==> src/rtl/mux_arb_pkg.sv <==
// mux_arb_pkg: shared types, sizes and helpers for the 8-lane round-robin mux arbiter
package mux_arb_pkg;

    typedef enum logic {IDLE, GRANT} arb_state_t;

    localparam int N_LANES = 8;
    localparam int SEL_W   = 3;

    function automatic logic [SEL_W-1:0] oh2idx(input logic [N_LANES-1:0] oh);
        logic [SEL_W-1:0] idx;
        idx = '0;
        for (int i = 0; i < N_LANES; i++)
            if (oh[i]) idx = idx | SEL_W'(i);
        return idx;
    endfunction

endpackage

==> src/rtl/rr_pick8.sv <==
// rr_pick8: combinational round-robin picker, searches last+1 .. last with wrap
module rr_pick8
    import mux_arb_pkg::*;
(
    input  logic [N_LANES-1:0] req,
    input  logic [SEL_W-1:0]   last,
    input  logic               excl_en,
    output logic [SEL_W-1:0]   pick_idx,
    output logic               pick_vld
);

    logic [N_LANES-1:0] rot;
    logic [N_LANES-1:0] first;

    // rot[k] is lane last+1+k, so the top bit is lane last itself
    always_comb begin
        rot = '0;
        for (int i = 0; i < N_LANES; i++)
            rot[i] = req[SEL_W'(int'(last) + 1 + i)];
        rot[N_LANES-1] = rot[N_LANES-1] & ~excl_en;
    end

    assign first    = rot & -rot;
    assign pick_idx = last + SEL_W'(1) + oh2idx(first);
    assign pick_vld = |rot;

endmodule

==> src/rtl/mux_rr_arbiter8.sv <==
// mux_rr_arbiter8: round-robin arbiter and sequencer for the 8:1 one-bit mux lane.
// Define MUX_ARB_HOLD_EN to enable MAX_HOLD-beat bursts; otherwise it rotates every beat.
module mux_rr_arbiter8
    import mux_arb_pkg::*;
#(
    parameter int MAX_HOLD = 4
) (
    input  logic               clk,
    input  logic               rst,
    input  logic [N_LANES-1:0] req,
    input  logic [N_LANES-1:0] in,
    input  logic               out_rdy,
    output logic [SEL_W-1:0]   sel,
    output logic [N_LANES-1:0] gnt,
    output logic               gnt_vld,
    output logic               out
);

    if (MAX_HOLD < 1 || MAX_HOLD > 16) begin : g_bad_hold
        $error("MAX_HOLD must be in 1..16");
    end

    arb_state_t       state;
    logic [SEL_W-1:0] last;
    logic [SEL_W-1:0] pick_idx;
    logic             pick_vld;
    logic             hold_done;
    logic             repick;

    rr_pick8 u_pick (
        .req      (req),
        .last     (last),
        .excl_en  (state == GRANT),
        .pick_idx (pick_idx),
        .pick_vld (pick_vld)
    );

`ifdef MUX_ARB_HOLD_EN
    logic [3:0] hold_cnt;
    assign hold_done = hold_cnt == 4'(MAX_HOLD - 1);
    always_ff @(posedge clk) begin
        if (rst || repick)
            hold_cnt <= '0;
        else if (state == GRANT && out_rdy)
            hold_cnt <= hold_cnt + 4'd1;
    end
`else
    assign hold_done = 1'b1;
`endif

    // withdrawal or an exhausted burst reopens arbitration; stalls keep everything frozen
    assign repick = state == IDLE || !req[sel] || (out_rdy && hold_done);

    always_ff @(posedge clk) begin
        if (rst) begin
            state   <= IDLE;
            sel     <= '0;
            gnt     <= '0;
            gnt_vld <= 1'b0;
            last    <= '1;
        end else if (repick && pick_vld) begin
            state   <= GRANT;
            sel     <= pick_idx;
            gnt     <= N_LANES'(1) << pick_idx;
            gnt_vld <= 1'b1;
            last    <= pick_idx;
        end else if (state == GRANT && !req[sel]) begin
            state   <= IDLE;
            gnt     <= '0;
            gnt_vld <= 1'b0;
        end
    end

    assign out = gnt_vld & in[sel];

endmodule

==> config.mk <==
export PLATFORM = asap7
export DESIGN_NAME = mux_rr_arbiter8
export DESIGN_NICKNAME = d
export VERILOG_FILES = /design/src/rtl/mux_arb_pkg.sv /design/src/rtl/rr_pick8.sv /design/src/rtl/mux_rr_arbiter8.sv
export SDC_FILE = /design/constraint.sdc
export NUM_CORES = 1
export LEC_CHECK = 0
export BUFFER_PORTS_ARGS = -buffer_cell BUFx2_ASAP7_75t_R
export CORE_MARGIN = 1.2
export CORE_UTILIZATION = 45
export CORNER = TC
export CTS_CLUSTER_SIZE = 25
export DETAILED_ROUTE_END_ITERATION = 10
export HOLD_SLACK_MARGIN = 3.0
export PLACE_DENSITY = 0.7
export REMOVE_ABC_BUFFERS = 1
export SLEW_MARGIN = 30
export SYNTH_ARGS = -nofsm -noshare
export SYNTH_HDL_FRONTEND = slang
export SYNTH_HIERARCHICAL = 1
export SYNTH_MINIMUM_KEEP_SIZE = 0
export SYNTH_SLANG_ARGS = --single-unit
==> constraint.sdc <==
# times in ps, capacitances in fF
create_clock -name clk -period 1000 [get_ports clk]
set_input_delay 200 -clock clk [delete_from_list [all_inputs] [get_ports clk]]
set_output_delay 200 -clock clk [all_outputs]
set_load 1 [all_outputs]
==> flow_results.org, run 1 <==
** Clocking
- After clock tree synthesis, the flow added hold-fix buffers numbering 0.
- CTS H-Tree Depth :: 1
- After clock tree synthesis, the clock-pin slew on the worst setup and hold paths is about 29 ps.
- TritonCTS built the clock tree.
- Clock tree root buffer cell :: BUFx2_ASAP7_75t_R
- Total setup buffers inserted after CTS :: 0
- Cts bufs inserted :: 3
- For the worst-skew pair, the clock arrives at the later sink with an insertion delay of ~44 ps.
- For this design, the sink count on the clock tree is 15.
- Post-CTS Resized :: 0
- Buffers from clock root to sink, at most :: 2

** Die
- Width of the chip :: between 9 and 10 µm
- Floorplan core area :: approximately 47 µm²
- Overall die area :: 87.7 µm²
- In this run the core area contains 25 standard-cell rows.
- From bottom edge to top edge, the die measures between 9 and 10 µm.
- Starting Density :: 0.468
- # IOs :: 32

** Critical path
- Slowest Stage Delay on Critical Path :: between 40 and 50 ps
- The signal on the critical path passes through BUFx2 -> NAND2x1 -> OA211x2 -> OR3x1 -> AND4x2 -> AND5x2 -> AO22x2 -> OR2x2 -> FAx1 -> XOR2x2 -> XNOR2x1 -> NOR2x1 -> AO32x1.
- Type of the setup path with the least slack :: input port to register
- STA classifies the critical path startpoint as an input port.
- Data required time at the worst endpoint :: between 1000 and 1500 ps
- Slowest cell on the critical path :: AND4x2_ASAP7_75t_R
- The worst setup path is captured at a register.
- Worst endpoint data arrival time :: between 500 and 600 ps
- Along the worst path, the maximum fanout reaches 6.

** Detailed routing
- After detailed routing, the number of remaining DRC violations is 0.
- Routed Wire Length :: ~400 µm
- In the routed layout, each cell is associated on average with a via count of between 6 and 7.
- The first TritonRoute pass finished after 4 iterations.
- Detailed Route Iter0 Violations :: 55
- M4 wirelength from detailed routing :: 35 µm
- The routed design uses roughly 180 µm of M3 wire.
- After detailed routing, the wire length on M2 is about 170 µm.
- The count of nets left with antenna violations once routing finished came out at 0.
- Dividing the detail-routed wire length by the instance count gives 1.47 µm.
- The detailed router placed roughly 1,700 vias in this run.
- The highest layer touched by signal routing is M5.

** Finish
- Cell area after layout :: approximately 25 µm²
- Compared with the post-synthesis result, the final layout area differs by 14.4%.
- Fraction of layout cells with a size suffix above 1 :: 0.455
- Number of inserted diodes :: 0
- The count of cells in the finished layout, fillers not included, comes to 270.
- Share of the core filled with cells :: 0.535
- The net count of the finished layout is about 240.

** Synth
- Parity-gate share of the synthesized area counting xor and xnor cells :: 0.0694
- Sequential-to-total area share from yosys stat :: 0.200
- Count leader, synth :: INVx1_ASAP7_75t_R
- Predominant post-synthesis flop cell :: DFFHQNx1_ASAP7_75t_R
- The biggest area contributor in the post-synthesis netlist is DFFHQNx1_ASAP7_75t_R.
- Dividing the synthesized area by the synthesized cell count gives between 0.1 and 0.15 µm².
- Most instantiated cells after synthesis :: INVx1_ASAP7_75t_R (32), NAND2x1_ASAP7_75t_R (22), OA211x2_ASAP7_75t_R (21)
- The share of the synthesized area in compound gates (AO/OA/AOI/OAI) is 0.304.
- Of the total synthesized cell area, the portion taken by AND, OR, NAND and NOR gates is 0.281.
- Combinational family with the most area after synthesis :: compound AO/OA/AOI/OAI gates
- In the post-synthesis netlist, the biggest area contributors are DFFHQNx1_ASAP7_75t_R (20%), OA211x2_ASAP7_75t_R (11%), NAND2x1_ASAP7_75t_R (8.8%).
- Distinct cells, synth :: 35
- Number of synthesized register bits :: 15
- Number of warnings reported in the yosys synthesis log :: 33
- Of the total synthesized cell area, the portion taken by full adders, half adders and majority gates is 0.00935.
- Synth Cell Area :: 21.8 µm²
- Fraction of synthesis flops using an asynchronous set or reset pin :: 0
- Cells after synthesis :: 190
- Of the post-synthesis cell area, the dominant cell type holds 0.200.

** Placed design
- Once placement finished, the instance area stood at around 25 µm².
- Detailed placement HPWL :: between 300 and 400 µm
- Routability cong. :: 0.513
- During placement, the flow inserted port buffers numbering 31.
- In this run, placement finished with an instance count of 266.

** Timing
- Worst slew margin relative to its limit :: 0.540
- Slew at the pin closest to its max-slew limit :: 147 ps
- After layout, the minimum clock period comes to approximately 540 ps.
- Of the available clock period, the critical path in the final layout requires 0.537.
- Between clock sinks in the finished design, the worst skew comes to about 3.7 ps.
- Accumulated negative setup slack :: 0 ps
- Hold Vio Cnt, Final :: 0
- Highest attainable clock frequency :: 1.86 GHz
- The count of final max-slew check failures came to 0.
- Setup repair after global routing missed its margin :: no
- Final setup violation count :: 0

** Pwr
- IR drop worst, VDD :: 1710 µV
- Summed over all cells, the static leakage comes to 19.8 nW.
- Areal power density over the cells :: 8540 mW/mm²

** Global route
- The first global-routing pass estimated about 670 µm of wire.
- Number of global-route vias before repair :: roughly 1,600
- For this run the aggregate overflow at the end of global routing stands at 0.
- Pin count of the biggest net entering global routing :: 15
- Global-route usage over all layers :: 0.0560

** Outcome
- Outcome :: complete, no violations

** Run
- Count of max-cap constraint violations :: 0

** Min path
- Path class of the lowest-slack min-delay path :: register to register
## kinds of logic (layout without fill, tap and decap cells)
kind of cell             Yosys count  after routing
AND/OR/NAND/NOR                   65             65
buffers and inverters             42             72
adder cells (fa/ha/maj)            1              1
XOR/XNOR                           9              9
AO/OA/AOI/OAI                     58             58
flip-flops                        15             15
## final cells by class
cell class              count  area, µm²
fillers                   256       21.7
multi-input cells         133       14.5
flip-flops and latches     15       4.37
repair buffers             33       2.55
inverters                  35       1.66
well taps                  50       1.46
clock buffers               4      0.423
## worst max-delay path: cells and delay by family
kind | cells | cell delay, ps
AOI/OAI and AO/OA | 3 | 102
xor gates and xnor gates | 2 | 67
adders and majority gates | 1 | 21
buffers and inverters | 1 | 19
and+or+nand+nor | 6 | 166
## metal layers
metal | vias up | GRT usage
M3 | 81 | 0.112
M2 | 880 | 0.128
M7 | - | 0
M4 | 17 | 0.0172
M1 | 705 | -
M5 | 0 | 0.0136
M6 | 0 | 0
## registers in the layout, summed over array words and instances, names as in the netlist
register and count:
last 3, sel 3, gnt 8, state 1
## final timing paths
kind	start	end	slack (ps)	depth (start not counted)
worst max-delay path	req[7]	gnt[3]	463	13
worst min-delay path	gnt[7]	gnt[7]	62	2
worst max register to register	last[1]	gnt[2]	470	15
worst min register to register	gnt[7]	gnt[7]	62	2
## cells in the final DEF (no fill, tap or decap), types with 3 or more instances in the layout
master | netlist | layout
NAND2x1_ASAP7_75t_R | 22 | 22
XNOR2x1_ASAP7_75t_R | 5 | 5
OAI21x1_ASAP7_75t_R | 3 | 3
AO21x1_ASAP7_75t_R | 9 | 9
AO32x1_ASAP7_75t_R | 8 | 8
AND3x1_ASAP7_75t_R | 3 | 3
OR2x2_ASAP7_75t_R | 7 | 7
DFFHQNx1_ASAP7_75t_R | 15 | 15
INVx1_ASAP7_75t_R | 32 | 32
BUFx2_ASAP7_75t_R | 1 | 34
AND2x2_ASAP7_75t_R | 9 | 9
NOR2x1_ASAP7_75t_R | 6 | 6
OA21x2_ASAP7_75t_R | 9 | 9
OR3x1_ASAP7_75t_R | 12 | 12
OA211x2_ASAP7_75t_R | 21 | 21
## report_power, final
part	leakage, nW	internal, mW	switching [mW]
clock network	0.512	0.00727	0.00597
registers	3.36	0.0287	0.00575
logic	15.9	0.0815	0.0842
## per-stage QoR
step	hold slack, ps	total power [mW]	setup WS, ps
6_report	62.3	0.213	463
5_1_grt	63.9	0.223	450
4_1_cts	62.5	0.214	464
3_5_place_dp	63.1	0.201	414
3_3_place_gp	62.6	0.199	404
2_1_floorplan	65.3	0.180	440
Power figures use the tool's default switching activity.
==> inputs of run 2 (changes only) <==
clock period = 530 ps   (was 1000 ps; I/O delays follow)
==> flow_results.org, run 2 (synthesized netlist as in run 1, its figures left out) <==
** Detailed routing
- Highest metal layer with signal wires :: M5
- Vias post-DR :: 1,678 (-0.30%)
- The total length of routed M4 wires was 33 µm (-5.7%).
- The remaining number of nets flagged by the antenna check after routing came to 0 (unchanged).
- M2 WL :: 160 µm (-4.2%)
- Vias/cell :: 6.21 (-0.30%)
- Wire length per cell after detailed routing :: 1.43 µm (-2.8%)
- Routed Wire Length :: 387 µm (-2.8%)
- The residual DRC count was 0 (unchanged).
- Amount of wire on M3 after detailed routing :: 178 µm (-1.7%)
- The number of iterations in the first detailed-routing pass is 3 (-1).
- Detailed Route Iter0 Violations :: 38 (-31%)

** Clocking
- The tree is rooted in a BUFx2_ASAP7_75t_R.
- Clock-pin slew on the worst setup and hold paths :: 27 ps (-2 ps)
- The post-cts gate resize count was 0 (unchanged).
- The total number of clock tree sinks came to 15 (unchanged).
- The CTS buffer count is 3 (unchanged).
- Insertion delay to the later sink of the worst-skew pair :: 43 ps (about the same)
- Clock tree from TritonCTS :: done
- The buffers inserted during post-CTS setup optimization came to 0 (unchanged).
- CTS H-Tree Depth :: 1 (unchanged)
- Number of hold-repair buffers added at the cts stage :: 0 (unchanged)
- The maximum number of buffers from clock root to sink is 2 (unchanged).

** Die
- The core footprint is 46.7 µm² (unchanged).
- Width of the chip :: 9.37 µm (unchanged)
- The number of standard-cell rows in the floorplan was 25 (unchanged).
- The vertical die dimension was 9.37 µm (unchanged).
- # IOs :: 32 (unchanged)
- Starting Density :: 0.468 (unchanged)
- Overall die area :: 87.7 µm² (unchanged)

** Timing
- The largest clock skew in the final design came to 3.18 ps (-0.544 ps).
- The transition time of the tightest slew-check pin came to 148 ps (+0.371 ps).
- The relative max-transition margin was 0.538 (-0.00116).
- Timing would allow up to 2.08 GHz.
- The worst hold-check slack came to 62.0 ps (-0.324 ps).
- Hold Vio Cnt, Final :: 0 (unchanged)
- Accumulated negative setup slack :: 0 ps (unchanged)
- In the finished design, the share of the clock period the worst path needs comes to 0.908.
- Final setup violation count :: 0 (unchanged)
- The count of final max-slew check failures came to 0 (unchanged).
- After layout, the minimum clock period comes to 481 ps.
- Setup repair after global routing left no endpoint under its margin.

** Critical path
- The total number of cells along the worst setup path came to 14 (+1).
- In this design, the largest share of critical-path delay is due to simple AND/OR/NAND/NOR gates.
- The worst setup path is captured at a register.
- Highest fanout seen on the critical path :: 29 (+23)
- Slowest Stage Delay on Critical Path :: 61 ps (+16 ps)
- The worst register-to-register path begins at last[1].
- End of the worst register-to-register path :: gnt[2]
- The critical path starts at last[1].
- CP startpoint kind :: register
- The setup path with the least slack is of type register to register.
- Data required time at the worst endpoint :: 570 ps (-470 ps)
- The setup slack of the worst register-to-register path is 49 ps (-422 ps).
- Buf+Inv Stages, Crit Path :: 2 (+1)
- Worst endpoint data arrival time :: 521 ps (-56 ps)
- The critical path goes through INVx1 -> BUFx6f -> NAND2x1 -> OA211x2 -> OR3x1 -> AND4x2 -> AND5x2 -> AO22x2 -> OR2x2 -> FAx1 -> XOR2x2 -> XNOR2x1 -> NOR2x1 -> AO32x1.
- Path depth of the worst reg2reg path :: 14 (-1)
- Setup crit end :: gnt[2]
- Slowest cell on the critical path :: DFFHQNx1_ASAP7_75t_R

** Placed design
- The final weighted congestion in routability-driven placement was 0.511 (-0.31%).
- Detailed placement HPWL :: 322 µm (-2.2%)
- Inst Count DP :: 266 (unchanged)
- The number of buffers inserted by port buffering came to 31 (unchanged).

** Global route
- The overall global routing resource usage is 0.0567 (+0.000716).
- Pin count of the biggest net entering global routing :: 30 (+15)
- Total gr overflow :: 0 (unchanged)
- Number of global-route vias before repair :: 1,572 (+0.19%)
- The first-pass GRT wire length was 670 µm (+0.30%).

** Pwr
- The peak supply drop came to 3160 µV (+85%).
- Lkg Pwr :: 19.4 nW (-1.9%)
- Areal power density over the cells :: 15,900 mW/mm² (+86%)

** Outcome
- Outcome :: complete, no violations

** Finish
- Leaving out fill and tap cells, the most frequent cells in the layout are BUFx2_ASAP7_75t_R (35), INVx1_ASAP7_75t_R (32), NAND2x1_ASAP7_75t_R (22).
- Largest registers :: gnt x8, last x3, sel x3
- Largest register FFs :: 8 (unchanged)
- Final layout net count :: 241 (unchanged)
- Register with the highest flop count :: gnt
- Fraction of layout cells with a size suffix above 1 :: 0.455 (unchanged)
- Filler-free cell count of the finished design :: 270 (unchanged)
- Area Overhead vs Synth :: 13.5%
- Number of inserted diodes :: 0 (unchanged)
- The library cell used most frequently in the layout, excluding fill and tap cells, is BUFx2_ASAP7_75t_R.

** Run
- The reported max-cap violation count was 0 (unchanged).

** Min path
- The tightest min-delay check is of the register to register type.
run 2: cell types whose count changed in the layout (fill, tap and decap cells not counted):
cell	before	now
BUFx2_ASAP7_75t_R	34	35
BUFx10_ASAP7_75t_R	1	0
BUFx3_ASAP7_75t_R	0	1
BUFx6f_ASAP7_75t_R	2	1
run 2: worst reg2reg max path: stages, from the launching register on:
cell	delay (ps)
DFFHQNx1_ASAP7_75t_R	61
INVx1_ASAP7_75t_R	14
BUFx6f_ASAP7_75t_R	28
NAND2x1_ASAP7_75t_R	33
OA211x2_ASAP7_75t_R	33
OR3x1_ASAP7_75t_R	21
AND4x2_ASAP7_75t_R	44
AND5x2_ASAP7_75t_R	38
AO22x2_ASAP7_75t_R	28
OR2x2_ASAP7_75t_R	23
FAx1_ASAP7_75t_R	20
XOR2x2_ASAP7_75t_R	41
XNOR2x1_ASAP7_75t_R	24
NOR2x1_ASAP7_75t_R	28
AO32x1_ASAP7_75t_R	41
run 2: cell type report:
class	instances	area, µm²
inverter	35	1.66
tap	50	1.46
timing repair buffer	33	2.49
fill	260	21.9
multi-input combinational	133	14.5
sequential	15	4.37
clock buffer	4	0.292
run 2: how the worst min path moves through the flow:
stage,startpoint,to,cells after the start
floorplan,gnt[0],gnt[0],2
global placement,gnt[5],gnt[5],2
detailed placement,gnt[5],gnt[5],2
CTS,gnt[5],gnt[5],2
global route,gnt[4],gnt[4],2
finish,gnt[5],gnt[5],2
run 2: power breakdown:
group,total (mW),internal [mW],switching [mW]
Clock,0.0181,0.00768,0.0104
Sequential,0.0649,0.0541,0.0108
Combinational,0.311,0.153,0.158
run 2: routing by layer:
layer  track usage  vias to the layer above
M1               -                      703
M2           0.131                      884
M3           0.106                       73
M4          0.0196                       18
M5          0.0194                        0
M6               0                        0
M7               0                        -
run 2: per-stage QoR:
stage | setup WS [ps] | total power [mW] | utilization | area, µm²
2_1_floorplan | 3.29 | 0.340 | - | 20.5
3_3_place_gp | 43.7 | 0.377 | 0.525 | 24.5
3_5_place_dp | 41.3 | 0.378 | 0.525 | 24.5
4_1_cts | 53.2 | 0.395 | 0.531 | 24.8
5_1_grt | 34.3 | 0.413 | 0.531 | 24.8
6_report | 48.6 | 0.394 | 0.531 | 24.8
